### src/rtl/mem_arbiter.sv
// Two-master (instruction fetch / data) arbiter onto a single memory strobe port.
// Data has priority; a starvation counter hands the port to a waiting fetch after FAIR_LIMIT data grants.
module mem_arbiter #(
  parameter int unsigned WAIT_CYCLES = 1,
  parameter int unsigned FAIR_LIMIT  = 4
) (
  input  logic        clk,
  input  logic        rst_n,
  input  logic        if_req,
  input  logic [31:0] if_addr,
  output logic [31:0] if_rdata,
  output logic        if_ready,
  input  logic        d_req,
  input  logic        d_we,
  input  logic        d_byte,
  input  logic [31:0] d_addr,
  input  logic [31:0] d_wdata,
  output logic [31:0] d_rdata,
  output logic        d_ready,
  output logic        mem_read,
  output logic        mem_write,
  output logic [31:0] mem_addr,
  output logic [31:0] mem_wdata,
  output logic        mem_bytemode,
  input  logic [31:0] mem_rdata,
  output logic        if_stall,
  output logic        d_stall,
  output logic [1:0]  dbg_state,
  output logic [3:0]  dbg_starve_cnt
);

  typedef enum logic [1:0] {
    IDLE   = 2'd0,
    ACCESS = 2'd1,
    DONE   = 2'd2
  } state_e;

  localparam logic [3:0] WAIT_INIT = 4'(WAIT_CYCLES);
  localparam logic [3:0] FAIR_LIM  = 4'(FAIR_LIMIT);
  localparam logic       FAIR_ON   = (FAIR_LIMIT != 0);

  state_e      state_q, state_d;
  logic        owner_d_q, owner_d_d;   // 1 = data port owns the current access
  logic        we_q, we_d;
  logic [3:0]  wait_q, wait_d;
  logic [3:0]  starve_q, starve_d;
  logic        mem_read_q, mem_read_d;
  logic        mem_write_q, mem_write_d;
  logic [31:0] mem_addr_q, mem_addr_d;
  logic [31:0] mem_wdata_q, mem_wdata_d;
  logic        mem_byte_q, mem_byte_d;
  logic [31:0] if_rdata_q, if_rdata_d;
  logic [31:0] d_rdata_q, d_rdata_d;
  logic        if_ready_q, if_ready_d;
  logic        d_ready_q, d_ready_d;
  logic        fetch_first;

  // A starved fetch overrides data priority only while it is actually waiting.
  assign fetch_first = FAIR_ON && if_req && (starve_q >= FAIR_LIM);

  always_comb begin
    state_d     = state_q;
    owner_d_d   = owner_d_q;
    we_d        = we_q;
    wait_d      = wait_q;
    starve_d    = starve_q;
    mem_read_d  = mem_read_q;
    mem_write_d = mem_write_q;
    mem_addr_d  = mem_addr_q;
    mem_wdata_d = mem_wdata_q;
    mem_byte_d  = mem_byte_q;
    if_rdata_d  = if_rdata_q;
    d_rdata_d   = d_rdata_q;
    if_ready_d  = 1'b0;
    d_ready_d   = 1'b0;

    unique case (state_q)
      IDLE: begin
        if (!if_req) starve_d = 4'd0;
        if (d_req && !fetch_first) begin
          owner_d_d   = 1'b1;
          we_d        = d_we;
          mem_addr_d  = d_addr;
          mem_wdata_d = d_wdata;
          mem_byte_d  = d_byte;
          mem_read_d  = ~d_we;
          mem_write_d = d_we;
          wait_d      = WAIT_INIT;
          state_d     = ACCESS;
          if (if_req && (starve_q != 4'hF)) starve_d = starve_q + 4'd1;
        end else if (if_req) begin
          owner_d_d   = 1'b0;
          we_d        = 1'b0;
          mem_addr_d  = if_addr;
          mem_byte_d  = 1'b0;
          mem_read_d  = 1'b1;
          mem_write_d = 1'b0;
          wait_d      = WAIT_INIT;
          starve_d    = 4'd0;
          state_d     = ACCESS;
        end
      end
      ACCESS: begin
        if (wait_q == 4'd0) begin
          mem_read_d  = 1'b0;
          mem_write_d = 1'b0;
          if (!we_q) begin
            if (owner_d_q) d_rdata_d  = mem_rdata;
            else           if_rdata_d = mem_rdata;
          end
          state_d = DONE;
        end else begin
          wait_d = wait_q - 4'd1;
        end
      end
      DONE: begin
        // Ready is registered, so it shows in the cycle after DONE.
        if (owner_d_q) d_ready_d  = 1'b1;
        else           if_ready_d = 1'b1;
        state_d = IDLE;
      end
      default: state_d = IDLE;
    endcase
  end

  always_ff @(posedge clk or negedge rst_n) begin
    if (!rst_n) begin
      state_q     <= IDLE;
      owner_d_q   <= 1'b0;
      we_q        <= 1'b0;
      wait_q      <= 4'd0;
      starve_q    <= 4'd0;
      mem_read_q  <= 1'b0;
      mem_write_q <= 1'b0;
      mem_addr_q  <= 32'd0;
      mem_wdata_q <= 32'd0;
      mem_byte_q  <= 1'b0;
      if_rdata_q  <= 32'd0;
      d_rdata_q   <= 32'd0;
      if_ready_q  <= 1'b0;
      d_ready_q   <= 1'b0;
    end else begin
      state_q     <= state_d;
      owner_d_q   <= owner_d_d;
      we_q        <= we_d;
      wait_q      <= wait_d;
      starve_q    <= starve_d;
      mem_read_q  <= mem_read_d;
      mem_write_q <= mem_write_d;
      mem_addr_q  <= mem_addr_d;
      mem_wdata_q <= mem_wdata_d;
      mem_byte_q  <= mem_byte_d;
      if_rdata_q  <= if_rdata_d;
      d_rdata_q   <= d_rdata_d;
      if_ready_q  <= if_ready_d;
      d_ready_q   <= d_ready_d;
    end
  end

  assign if_rdata       = if_rdata_q;
  assign if_ready       = if_ready_q;
  assign d_rdata        = d_rdata_q;
  assign d_ready        = d_ready_q;
  assign mem_read       = mem_read_q;
  assign mem_write      = mem_write_q;
  assign mem_addr       = mem_addr_q;
  assign mem_wdata      = mem_wdata_q;
  assign mem_bytemode   = mem_byte_q;
  assign if_stall       = if_req & ~if_ready_q;
  assign d_stall        = d_req & ~d_ready_q;
  assign dbg_state      = state_q;
  assign dbg_starve_cnt = starve_q;

endmodule

### config.mk
export PLATFORM = asap7
export DESIGN_NAME = mem_arbiter
export DESIGN_NICKNAME = d
export VERILOG_FILES = /design/src/rtl/mem_arbiter.sv
export SDC_FILE = /design/constraint.sdc
export NUM_CORES = 1
export LEC_CHECK = 0
export BUFFER_PORTS_ARGS = -buffer_cell BUFx3_ASAP7_75t_R
export CORE_MARGIN = 1
export CORE_UTILIZATION = 30
export CORNER = TC
export CTS_CLUSTER_DIAMETER = 40
export DETAILED_ROUTE_END_ITERATION = 10
export GPL_TIMING_DRIVEN = 0
export HOLD_SLACK_MARGIN = 15.0
export MAX_ROUTING_LAYER = M5
export SYNTH_ARGS = -nofsm -noshare
export SYNTH_HDL_FRONTEND = slang
export SYNTH_SLANG_ARGS = --single-unit
### constraint.sdc
# times in ps, capacitances in fF
create_clock -name clk -period 265 [get_ports clk]
set_input_delay 53 -clock clk [delete_from_list [all_inputs] [get_ports clk]]
set_output_delay 53 -clock clk [all_outputs]
set_load 1 [all_outputs]
==> key figures, run 1 <==
Route
  • Drc violations: 0
  • Detail Route Antenna Nets: 0
  • Drt first pass iters: 4
  • Routed wire length: ~2.7 mm
  • Initial DRC Count: approximately 120
  • Routed vias/inst: 5.78
  • DR WL/cell: 1.88 µm
  • Vias: 8,388

Finish
  • Inserted Diodes: 0
  • Share of layout cells above drive strength 1: ~52%
  • P&R area growth vs syn: 56.0%
  • Finished Cell Area: ~150 µm²
  • Post-Layout Cell Count: approximately 1,500
  • Layout Nets: 1,442
  • FILL cells: approximately 1,600
  • Fin util: a little under half

Power
  • Part of the power in combinational logic: 49.6%
  • Net Sw Frac: between 30% and 40%
  • Leakage Power: 117 nW
  • Pint: 2.44 mW
  • Clock network power share: 16.5%
  • Net Sw Power: around 1.2 mW
  • Reg power frac: between 30% and 40%
  • Power per cell area: about 24,000 nW/µm²
  • Worst vdd ir: between 5000 and 6000 µV
  • Power, Total: roughly 3.6 mW

Setup path
  • Req. time, crit path: approximately 330 ps
  • CP max-delay cell: DFFASRHQNx1
  • Worst setup EP type: flop
  • Kind of critical path: flop to flop
  • Slowest stage delay, CP: around 64 ps
  • CP Launch Type: flop
  • Critical Path AT: 322 ps
  • CP max FO: 10
  • Worst path cell trace: AND4x2 > AND5x2 > BUFx12f > BUFx3 > AO21x2

Synthesis
  • Primary FF master, synth: DFFASRHQNx1
  • Synth Register Bits: between 100 and 150
  • FFs w/ async S/R, synth: 100%
  • Leading area contributor after synthesis: DFFASRHQNx1
  • Most frequent cell after synthesis: INVx1
  • Mapped Avg Cell Area: 0.148 µm²
  • Post-synth top area share: a little under three fifths
  • Post-synthesis sequential area ratio: 55.5%
  • Unique masters post-synth: 27
  • Synthesized cell area: about 100 µm²
  • Post-Synthesis Cells: about 670
  • Top cells by area, synth: DFFASRHQNx1 (55%), AO21x1 (7.0%), INVx1 (6.5%), AO21x2 (5.7%), NOR2x1 (5.7%)
  • Synth cell count leaders: INVx1 (146), DFFASRHQNx1 (144), AO21x1 (79), NOR2x1 (64), AO21x2 (55)
  • Ys Warns: 1

GRT
  • Gr usage total: 10.7%
  • Grt total ovfl: 0
  • First-pass GRT wire length: ~4.2 mm
  • Vias in the first global route: ~8,000
  • Largest net degree at the start of global routing: 53

STA
  • Final hold violation count: 0
  • Highest clock rate: 3860 MHz
  • Max Slew Vio Count: 0
  • Final setup skew: approximately 7.4 ps
  • Setup violators final: 0
  • Rel. slew slack: 33.7%
  • RSZ-0062 raised after global routing: false
  • Crit path time final: between 200 and 300 ps
  • Tcrit/Tclk final: 97.7%
  • Worst Tran Pin Value: approximately 210 ps
  • Final worst-path setup slack: between 6 and 7 ps

Clock network
  • Clock root cell: BUFx4
  • Clock Latency Late Sink: 86 ps
  • CTS tree: done
  • CTS H-tree depth: 4
  • CTS buffer count: 17
  • Sink Count: between 100 and 150
  • Worst-path clk slew: ~16 ps
  • Clock buffer depth: 2

Hold path
  • Min-delay worst type: primary input to asynchronous set/reset pin

Floorplanning
  • Initial core utilization: around 30%
  • Area of the core: between 300 and 400 µm²
  • IO Pins: ~280
  • Die Wd: about 20 µm
  • Die Area: slightly above 400 µm²
  • Die H: about 20 µm
  • Row cnt: 66

Placed design
  • Gpl congestion: 0.591
  • Hpwl dp: between 1.5 and 2 mm
  • Pre-CTS setup slack: -8.83 ps
  • PortBufs: approximately 270
  • Placed cell area: ~130 µm²
  • Inst Count DP: ~1,200

Status
  • Outcome: finished clean

Run
  • Max cap viols: 0
## final cells by class
type	instances	area [µm²]	share of cell area, %
tie	145	6.34	4.13
tap	132	3.85	2.51
timing repair buffer	481	39.9	26.0
inverter	147	6.52	4.25
clock buffer	23	4.27	2.78
clock inverter	8	0.642	0.418
buffer	41	4.80	3.13
sequential	144	54.6	35.6
multi-input combinational	331	32.6	21.2
## what timing repair did
| item | 4_1_cts | 5_1_grt |
|---|---|---|
| hold buffers | 191 | 8 |
| resized for setup | 2 | 8 |
| cloned | 0 | 0 |
| setup buffers | 5 | 2 |
| endpoints found under the setup margin | 94 | 10 |
| pin swaps | 1 | 0 |
| hold endpoints to repair | 175 | 8 |
## state kept, by name (all words and copies together), names as in the netlist
register / count
mem_wdata: 32
d_ready: 1
mem_addr: 32
owner_d_q: 1
d_rdata: 32
mem_bytemode: 1
mem_read: 1
if_rdata: 32
dbg_starve_cnt: 3
if_ready: 1
wait_q: 4
we_q: 1
mem_write: 1
dbg_state: 2
## layout by cell type (no fill, tap or decap), types with 5 or more instances in the layout
master and n:
INVx1 143, AND3x1 37, AO21x2 55, AND2x2 36, BUFx3 282, BUFx10 18
AO21x1 79, BUFx12f 8, NOR2x1 64, NAND2x1 7, BUFx2 226, DFFASRHQNx1 144
OA22x2 32, TIEHIx1 144, INVx3 5
## layer usage
metal	vias up	global-route usage [%]	wire length, µm
M1	3231	-	-
M2	4467	18.9	1090
M3	548	15.5	1240
M4	142	3.37	275
M5	0	2.67	125
M6	0	-	0
M7	-	-	0
## logic make-up (layout without fill, tap and decap cells)
group	after synthesis	in the layout	synth area share (%)
buffers and inverters	188	700	11.3
AO/OA/AOI/OAI	178	178	19.0
AND/OR/NAND/NOR	153	153	14.1
flip-flops	144	144	55.5
other	2	145	0.0889
## final timing paths
check | start | slack [ps] | to | cells past startpoint
worst max-delay path | wait_q[1]$_DFFE_PN0P_ | 6 | if_rdata[5]$_DFFE_PN0P_ | 5
worst min-delay path | rst_n | 22 | d_rdata[17]$_DFFE_PN0P_ | 4
worst max register to register | wait_q[1]$_DFFE_PN0P_ | 6 | if_rdata[5]$_DFFE_PN0P_ | 5
worst min register to register | owner_d_q$_DFFE_PN0P_ | 67 | owner_d_q$_DFFE_PN0P_ | 1
max in group asynchronous | rst_n | 147 | mem_wdata[11]$_DFFE_PN0P_ | 4
min in group clk | d_byte | 23 | mem_bytemode$_DFFE_PN0P_ | 4
## worst max-delay path, delay by kind of cell (launching register included)
kind                   cells  cell delay [ps]
AND/OR/NAND/NOR            2               91
flip-flops                 1               64
buffers and inverters      2               53
AO/OA/AOI/OAI              1               26
## stage by stage
step	hold WS, ps	setup TNS, ps
3_5_place_dp	67.2	-350
5_1_grt	17.0	0
6_report	22.3	0
3_3_place_gp	66.4	-384
4_1_cts	15.1	0
2_1_floorplan	31.8	0
## power groups by stage
stage / clock, mW / combinational (mW) / sequential (mW)
4_1_cts: 0.611 / 1.80 / 1.23
2_1_floorplan: 0 / 1.08 / 1.22
6_report: 0.597 / 1.79 / 1.23
3_5_place_dp: 0 / 1.73 / 1.24
5_1_grt: 0.630 / 1.89 / 1.24
3_3_place_gp: 0 / 1.72 / 1.24
No activity file was read; power rests on OpenSTA's default activity.
==> run 2: changes to the inputs <==
==> constraint.sdc (replaced) <==
# times in ps, capacitances in fF
create_clock -name clk -period 265 [get_ports clk]
set_input_delay 26.5 -clock clk [delete_from_list [all_inputs] [get_ports clk]]
set_output_delay 26.5 -clock clk [all_outputs]
set_load 1 [all_outputs]
==> key figures, run 2 (same netlist as run 1, synthesis figures left out) <==
Run
  • Max cap viols: 0 (unchanged)

Route
  • DR WL/cell: 1.83 µm (was 1.88 µm)
  • M3 routed WL: 1.48 mm (was 1.24 mm)
  • Drt first pass iters: 4 (unchanged)
  • DR WL M4: 308 µm (was 275 µm)
  • Routed vias/inst: 5.68 (was 5.78)
  • Drc violations: 0 (unchanged)
  • Routed wire length: 3.06 mm (was 2.73 mm)
  • Initial DRC Count: 130 (was 118)
  • Detail Route Antenna Nets: 0 (unchanged)
  • Vias: 9,510 (was 8,388)
  • M2 WL: 1.14 mm (was 1.09 mm)

GRT
  • Largest net degree at the start of global routing: 53 (unchanged)
  • Vias in the first global route: 8,565 (was 8,155)
  • Gr usage total: 11.1% (was 10.7%)
  • Grt total ovfl: 0 (unchanged)
  • First-pass GRT wire length: 4.41 mm (was 4.25 mm)

STA
  • RSZ-0062 raised after global routing: true (was false)
  • Rel. slew slack: 36.1% (was 33.7%)
  • Final setup skew: 6.82 ps (was 7.35 ps)
  • Tcrit/Tclk final: 97.5% (was 97.7%)
  • Final hold violation count: 0 (unchanged)
  • Highest clock rate: 3870 MHz (was 3860 MHz)
  • Setup violators final: 0 (unchanged)
  • Setup_tns: 0 ps (unchanged)
  • Worst Tran Pin Value: 205 ps (was 212 ps)
  • Crit path time final: 258 ps (was 259 ps)
  • Max Slew Vio Count: 0 (unchanged)

Floorplanning
  • IO Pins: 275 (unchanged)
  • Die Area: 404 µm² (unchanged)
  • Die Wd: 20.1 µm (unchanged)
  • Initial core utilization: 30.6% (unchanged)
  • Die H: 20.1 µm (unchanged)
  • Row cnt: 66 (unchanged)
  • Area of the core: 321 µm² (unchanged)

Placed design
  • Placed cell area: 133 µm² (unchanged)
  • Inst Count DP: 1,215 (unchanged)
  • PortBufs: 273 (unchanged)
  • Hpwl dp: 1.97 mm (unchanged)
  • Gpl congestion: 0.591 (unchanged)

Clock network
  • Clock Latency Late Sink: 85 ps (was 86 ps)
  • CTS H-tree depth: 4 (unchanged)
  • Worst-path clk slew: 17 ps (was 16 ps)
  • Clock root cell: BUFx4 (unchanged)
  • Clock buffer depth: 2 (unchanged)
  • CTS buffer count: 17 (unchanged)
  • CTS tree: done (unchanged)
  • Sink Count: 144 (unchanged)

Power
  • Leakage Power: 133 nW (was 117 nW)
  • Worst vdd ir: 6050 µV (was 5920 µV)
  • Power per cell area: 21,800 nW/µm² (was 23,600 nW/µm²)

Status
  • Outcome: finished clean (unchanged)

Finish
  • Share of layout cells above drive strength 1: 58.9% (was 52.2%)
  • Fin util: 52.8% (was 47.8%)
  • Post-Layout Cell Count: 1,675 (was 1,452)
  • P&R area growth vs syn: 72.4% (was 56.0%)
  • Layout Nets: 1,665 (was 1,442)
  • Commonest non-fill, non-tap cell in the layout: BUFx2 (was BUFx3)
  • Inserted Diodes: 0 (unchanged)
  • Most frequent cells in the layout: BUFx2 (450), BUFx3 (281), INVx1 (146) (was BUFx3 (282), BUFx2 (226), DFFASRHQNx1 (144), TIEHIx1 (144), INVx1 (143))
  • Finished Cell Area: 170 µm² (was 153 µm²)

Setup path
  • Worst setup EP type: flop (unchanged)
  • CP max FO: 10 (unchanged)
  • CP Launch Type: flop (unchanged)
  • Req. time, crit path: 329 ps (was 328 ps)
  • Kind of critical path: flop to flop (unchanged)
  • Critical Path AT: 322 ps (about the same)

Hold path
  • Min-delay worst type: primary input to flop (was primary input to asynchronous set/reset pin)
run 2: cell type report:
type,instances,area (µm²)
Clock inverter,8,0.642
Buffer,41,4.78
Clock buffer,23,4.27
Fill cell,1505,152
Sequential cell,144,54.6
Tie cell,145,6.34
Tap cell,132,3.85
Inverter,147,6.44
Timing Repair Buffer,704,56.1
Multi-Input combinational cell,331,32.6
run 2: timing repair:
| action | 4_1_cts | 5_1_grt |
|---|---|---|
| hold buffers | 253 | 171 |
| endpoints found under the setup margin | 92 | 24 |
| gates resized for setup | 0 | 6 |
| hold endpoints to repair | 178 | 63 |
| pin swaps | 1 | 0 |
| setup buffers | 5 | 0 |
run 2: path summary, 6_finish.rpt:
kind	startpoint	endpoint	slack, ps	cells after the start
setup reg to reg	dbg_state[0]$_DFFE_PN0P_	mem_wdata[14]$_DFFE_PN0P_	7	6
hold / removal	d_addr[1]	mem_addr[1]$_DFFE_PN0P_	21	5
hold reg to reg	owner_d_q$_DFFE_PN0P_	owner_d_q$_DFFE_PN0P_	67	1
max in group asynchronous	rst_n	mem_addr[3]$_DFFE_PN0P_	148	7
min in group asynchronous	rst_n	d_rdata[14]$_DFFE_PN0P_	29	6
setup / recovery	dbg_state[0]$_DFFE_PN0P_	mem_wdata[14]$_DFFE_PN0P_	7	6
run 2: metrics by stage:
stage          power, mW  worst slack (ps)  hold WS, ps
2_1_floorplan       2.30              10.8         5.34
3_3_place_gp        2.96             -9.03         51.1
4_1_cts             3.66              2.36        -24.2
5_1_grt             3.84             -2.21         14.9
3_5_place_dp        2.97             -8.83         51.2
6_report            3.70              6.72         21.4
run 2: layer usage:
| metal | share of wire (%) | vias up | track usage [%] |
|---|---|---|---|
| M1 | - | 3677 | - |
| M5 | 4.4 | 0 | 2.73 |
| M6 | 0 | 0 | - |
| M3 | 48 | 634 | 16.3 |
| M4 | 10 | 144 | 3.56 |
| M7 | 0 | - | - |
| M2 | 37 | 5055 | 19.2 |
run 2: where the power goes:
group | internal, mW | switching (mW)
clock network | 0.340 | 0.261
logic | 1.07 | 0.799
registers | 1.07 | 0.159
run 2: worst max-delay path: stages (launching register included):
cell,delay (ps)
DFFASRHQNx1,54
BUFx2,30
AND2x2,26
BUFx2,33
BUFx2,41
AND3x1,31
AO21x1,17
==> run 3: changes to the inputs <==
--- a/config.mk
+++ b/config.mk
@@ -11,7 +11,6 @@
 export CORNER = TC
 export CTS_CLUSTER_DIAMETER = 40
 export DETAILED_ROUTE_END_ITERATION = 10
-export GPL_TIMING_DRIVEN = 0
 export HOLD_SLACK_MARGIN = 15.0
 export MAX_ROUTING_LAYER = M5
 export SYNTH_ARGS = -nofsm -noshare
==> key figures, run 3 (same netlist as run 1, synthesis figures left out) <==
Route
  • Routed vias/inst: 5.57 (was 5.68)
  • Detail Route Antenna Nets: 0 (unchanged)
  • Vias: 9,247 (was 9,510)
  • Drt first pass iters: 4 (unchanged)
  • Drc violations: 0 (unchanged)
  • Initial DRC Count: 123 (was 130)
  • Routed wire length: 2.93 mm (was 3.06 mm)
  • DR WL/cell: 1.76 µm (was 1.83 µm)

Power
  • Worst vdd ir: 6520 µV (was 6050 µV)
  • Leakage Power: 129 nW (was 133 nW)
  • Power per cell area: 22,100 nW/µm² (was 21,800 nW/µm²)

Finish
  • Layout Nets: 1,650 (was 1,665)
  • Most frequent cells in the layout: BUFx2 (429), BUFx3 (285), INVx1 (146) (was BUFx2 (450), BUFx3 (281), INVx1 (146))
  • Inserted Diodes: 0 (unchanged)
  • Commonest non-fill, non-tap cell in the layout: BUFx2 (unchanged)
  • P&R area growth vs syn: 70.5% (was 72.4%)
  • Fin util: 52.2% (was 52.8%)
  • Share of layout cells above drive strength 1: 58.5% (was 58.9%)
  • FILL cells: 1,517 (was 1,505)

Clock network
  • Clock buffer depth: 2 (unchanged)
  • Worst-path clk slew: 15 ps (was 17 ps)
  • CTS tree: done (unchanged)
  • Gates resized, CTS repair: 0 (unchanged)
  • CTS H-tree depth: 4 (unchanged)
  • Sink Count: 144 (unchanged)
  • Clock Latency Late Sink: 84 ps (was 85 ps)
  • Clock root cell: BUFx4 (unchanged)
  • CTS buffer count: 17 (unchanged)

STA
  • Hold WS: 20.2 ps (was 21.4 ps)
  • Rel. slew slack: 47.7% (was 36.1%)
  • Final setup skew: 6.07 ps (was 6.82 ps)
  • Highest clock rate: 3860 MHz (was 3870 MHz)
  • Final hold violation count: 0 (unchanged)
  • RSZ-0062 raised after global routing: false (was true)
  • Setup violators final: 0 (unchanged)
  • Tcrit/Tclk final: 97.6% (was 97.5%)
  • Max Slew Vio Count: 0 (unchanged)
  • Setup_tns: 0 ps (unchanged)
  • Crit path time final: 259 ps (was 258 ps)
  • Worst Tran Pin Value: 167 ps (was 205 ps)

GRT
  • Largest net degree at the start of global routing: 43 (was 53)
  • Grt total ovfl: 0 (unchanged)
  • Gr usage total: 10.6% (was 11.1%)
  • Vias in the first global route: 8,268 (was 8,565)
  • First-pass GRT wire length: 4.25 mm (was 4.41 mm)

Setup path
  • Worst setup EP type: flop (unchanged)
  • Critical Path AT: 323 ps (was 322 ps)
  • Kind of critical path: flop to flop (unchanged)
  • CP Launch Type: flop (unchanged)
  • CP max FO: 33 (was 10)
  • Req. time, crit path: 329 ps (about the same)
  • Start point of the critical path: dbg_state[0]$_DFFE_PN0P_ (unchanged)
  • R2r startpoint: dbg_state[0]$_DFFE_PN0P_ (unchanged)

Run
  • Max cap viols: 0 (unchanged)

Floorplanning
  • Row cnt: 66 (unchanged)
  • Die Wd: 20.1 µm (unchanged)
  • Die H: 20.1 µm (unchanged)
  • Initial core utilization: 30.6% (unchanged)
  • IO Pins: 275 (unchanged)
  • Area of the core: 321 µm² (unchanged)
  • Die Area: 404 µm² (unchanged)

Hold path
  • Min-delay src: mem_rdata[2] (was d_addr[1])
  • Min-delay worst type: primary input to flop (unchanged)

Placed design
  • Gpl congestion: 0.581 (was 0.591)
  • PortBufs: 273 (unchanged)
  • Hpwl dp: 1.84 mm (was 1.97 mm)

Status
  • Outcome: finished clean (unchanged)
run 3: cell count changes in the layout (fill, tap and decap cells not counted), moves of 3 or more:
cell / delta
BUFx12f: -8
BUFx2: -21
BUFx3: +4
BUFx4f: -5
BUFx6f: +16
INVx3: -3
run 3: timing repair:
| action | CTS | global route |
|---|---|---|
| hold endpoints to repair | 214 | 43 |
| hold buffers | 247 | 181 |
| setup endpoints to repair | 1 | 0 |
| setup buffers | 2 | 0 |
run 3: layout make-up:
class	count	area (µm²)	share of cell area (%)
Timing Repair Buffer	730	58.6	34.9
Sequential cell	144	54.6	32.6
Multi-Input combinational cell	331	32.6	19.4
Inverter	147	6.44	3.84
Tie cell	145	6.34	3.78
Clock buffer	22	4.23	2.52
Tap cell	132	3.85	2.30
Clock inverter	9	1.08	0.643
run 3: per-layer routing:
metal  part of all wire [%]  wire, µm  track usage (%)
M6                        0         0                -
M5                      4.3       126             2.58
M7                        0         0                -
M4                       11       310             3.97
M2                       37      1080             18.0
M3                       48      1410             15.6
run 3: stage by stage:
| stage | cells | worst slack [ps] | power [mW] | cell area (µm²) |
|---|---|---|---|---|
| 6_report | 1660 | 6.24 | 3.71 | 168 |
| 3_3_place_gp | 1199 | 17.8 | 2.92 | 131 |
| 3_5_place_dp | 1199 | 15.0 | 2.93 | 131 |
| 4_1_cts | 1479 | 9.53 | 3.66 | 155 |
| 5_1_grt | 1660 | 0.0316 | 3.85 | 168 |
| 2_1_floorplan | 808 | 10.8 | 2.30 | 105 |
run 3: critical path, cell delays in order (launching register included):
cell and delay [ps]:
DFFASRHQNx1 65, BUFx3 30, NAND2x1 16, AO21x1 24, BUFx6f 28, AO21x1 25
BUFx2 18, OA22x2 22
run 3: path summary, 6_finish.rpt:
check | to | slack [ps] | cells after the start
min | if_rdata[2]$_DFFE_PN0P_ | 20 | 5
max | mem_addr[23]$_DFFE_PN0P_ | 6 | 7
max in group asynchronous | d_ready$_DFF_PN0_ | 160 | 5
min in group asynchronous | mem_addr[26]$_DFFE_PN0P_ | 23 | 5
max reg2reg | mem_addr[23]$_DFFE_PN0P_ | 6 | 7
min reg2reg | mem_wdata[14]$_DFFE_PN0P_ | 70 | 2
run 3: power by group:
| part | leakage, nW | total, mW | internal [mW] | switching (mW) |
|---|---|---|---|---|
| Clock | 7.32 | 0.615 | 0.346 | 0.270 |
| Combinational | 97.1 | 1.86 | 1.07 | 0.789 |
| Sequential | 24.8 | 1.23 | 1.07 | 0.163 |
| Total | 129 | 3.71 | 2.49 | 1.22 |
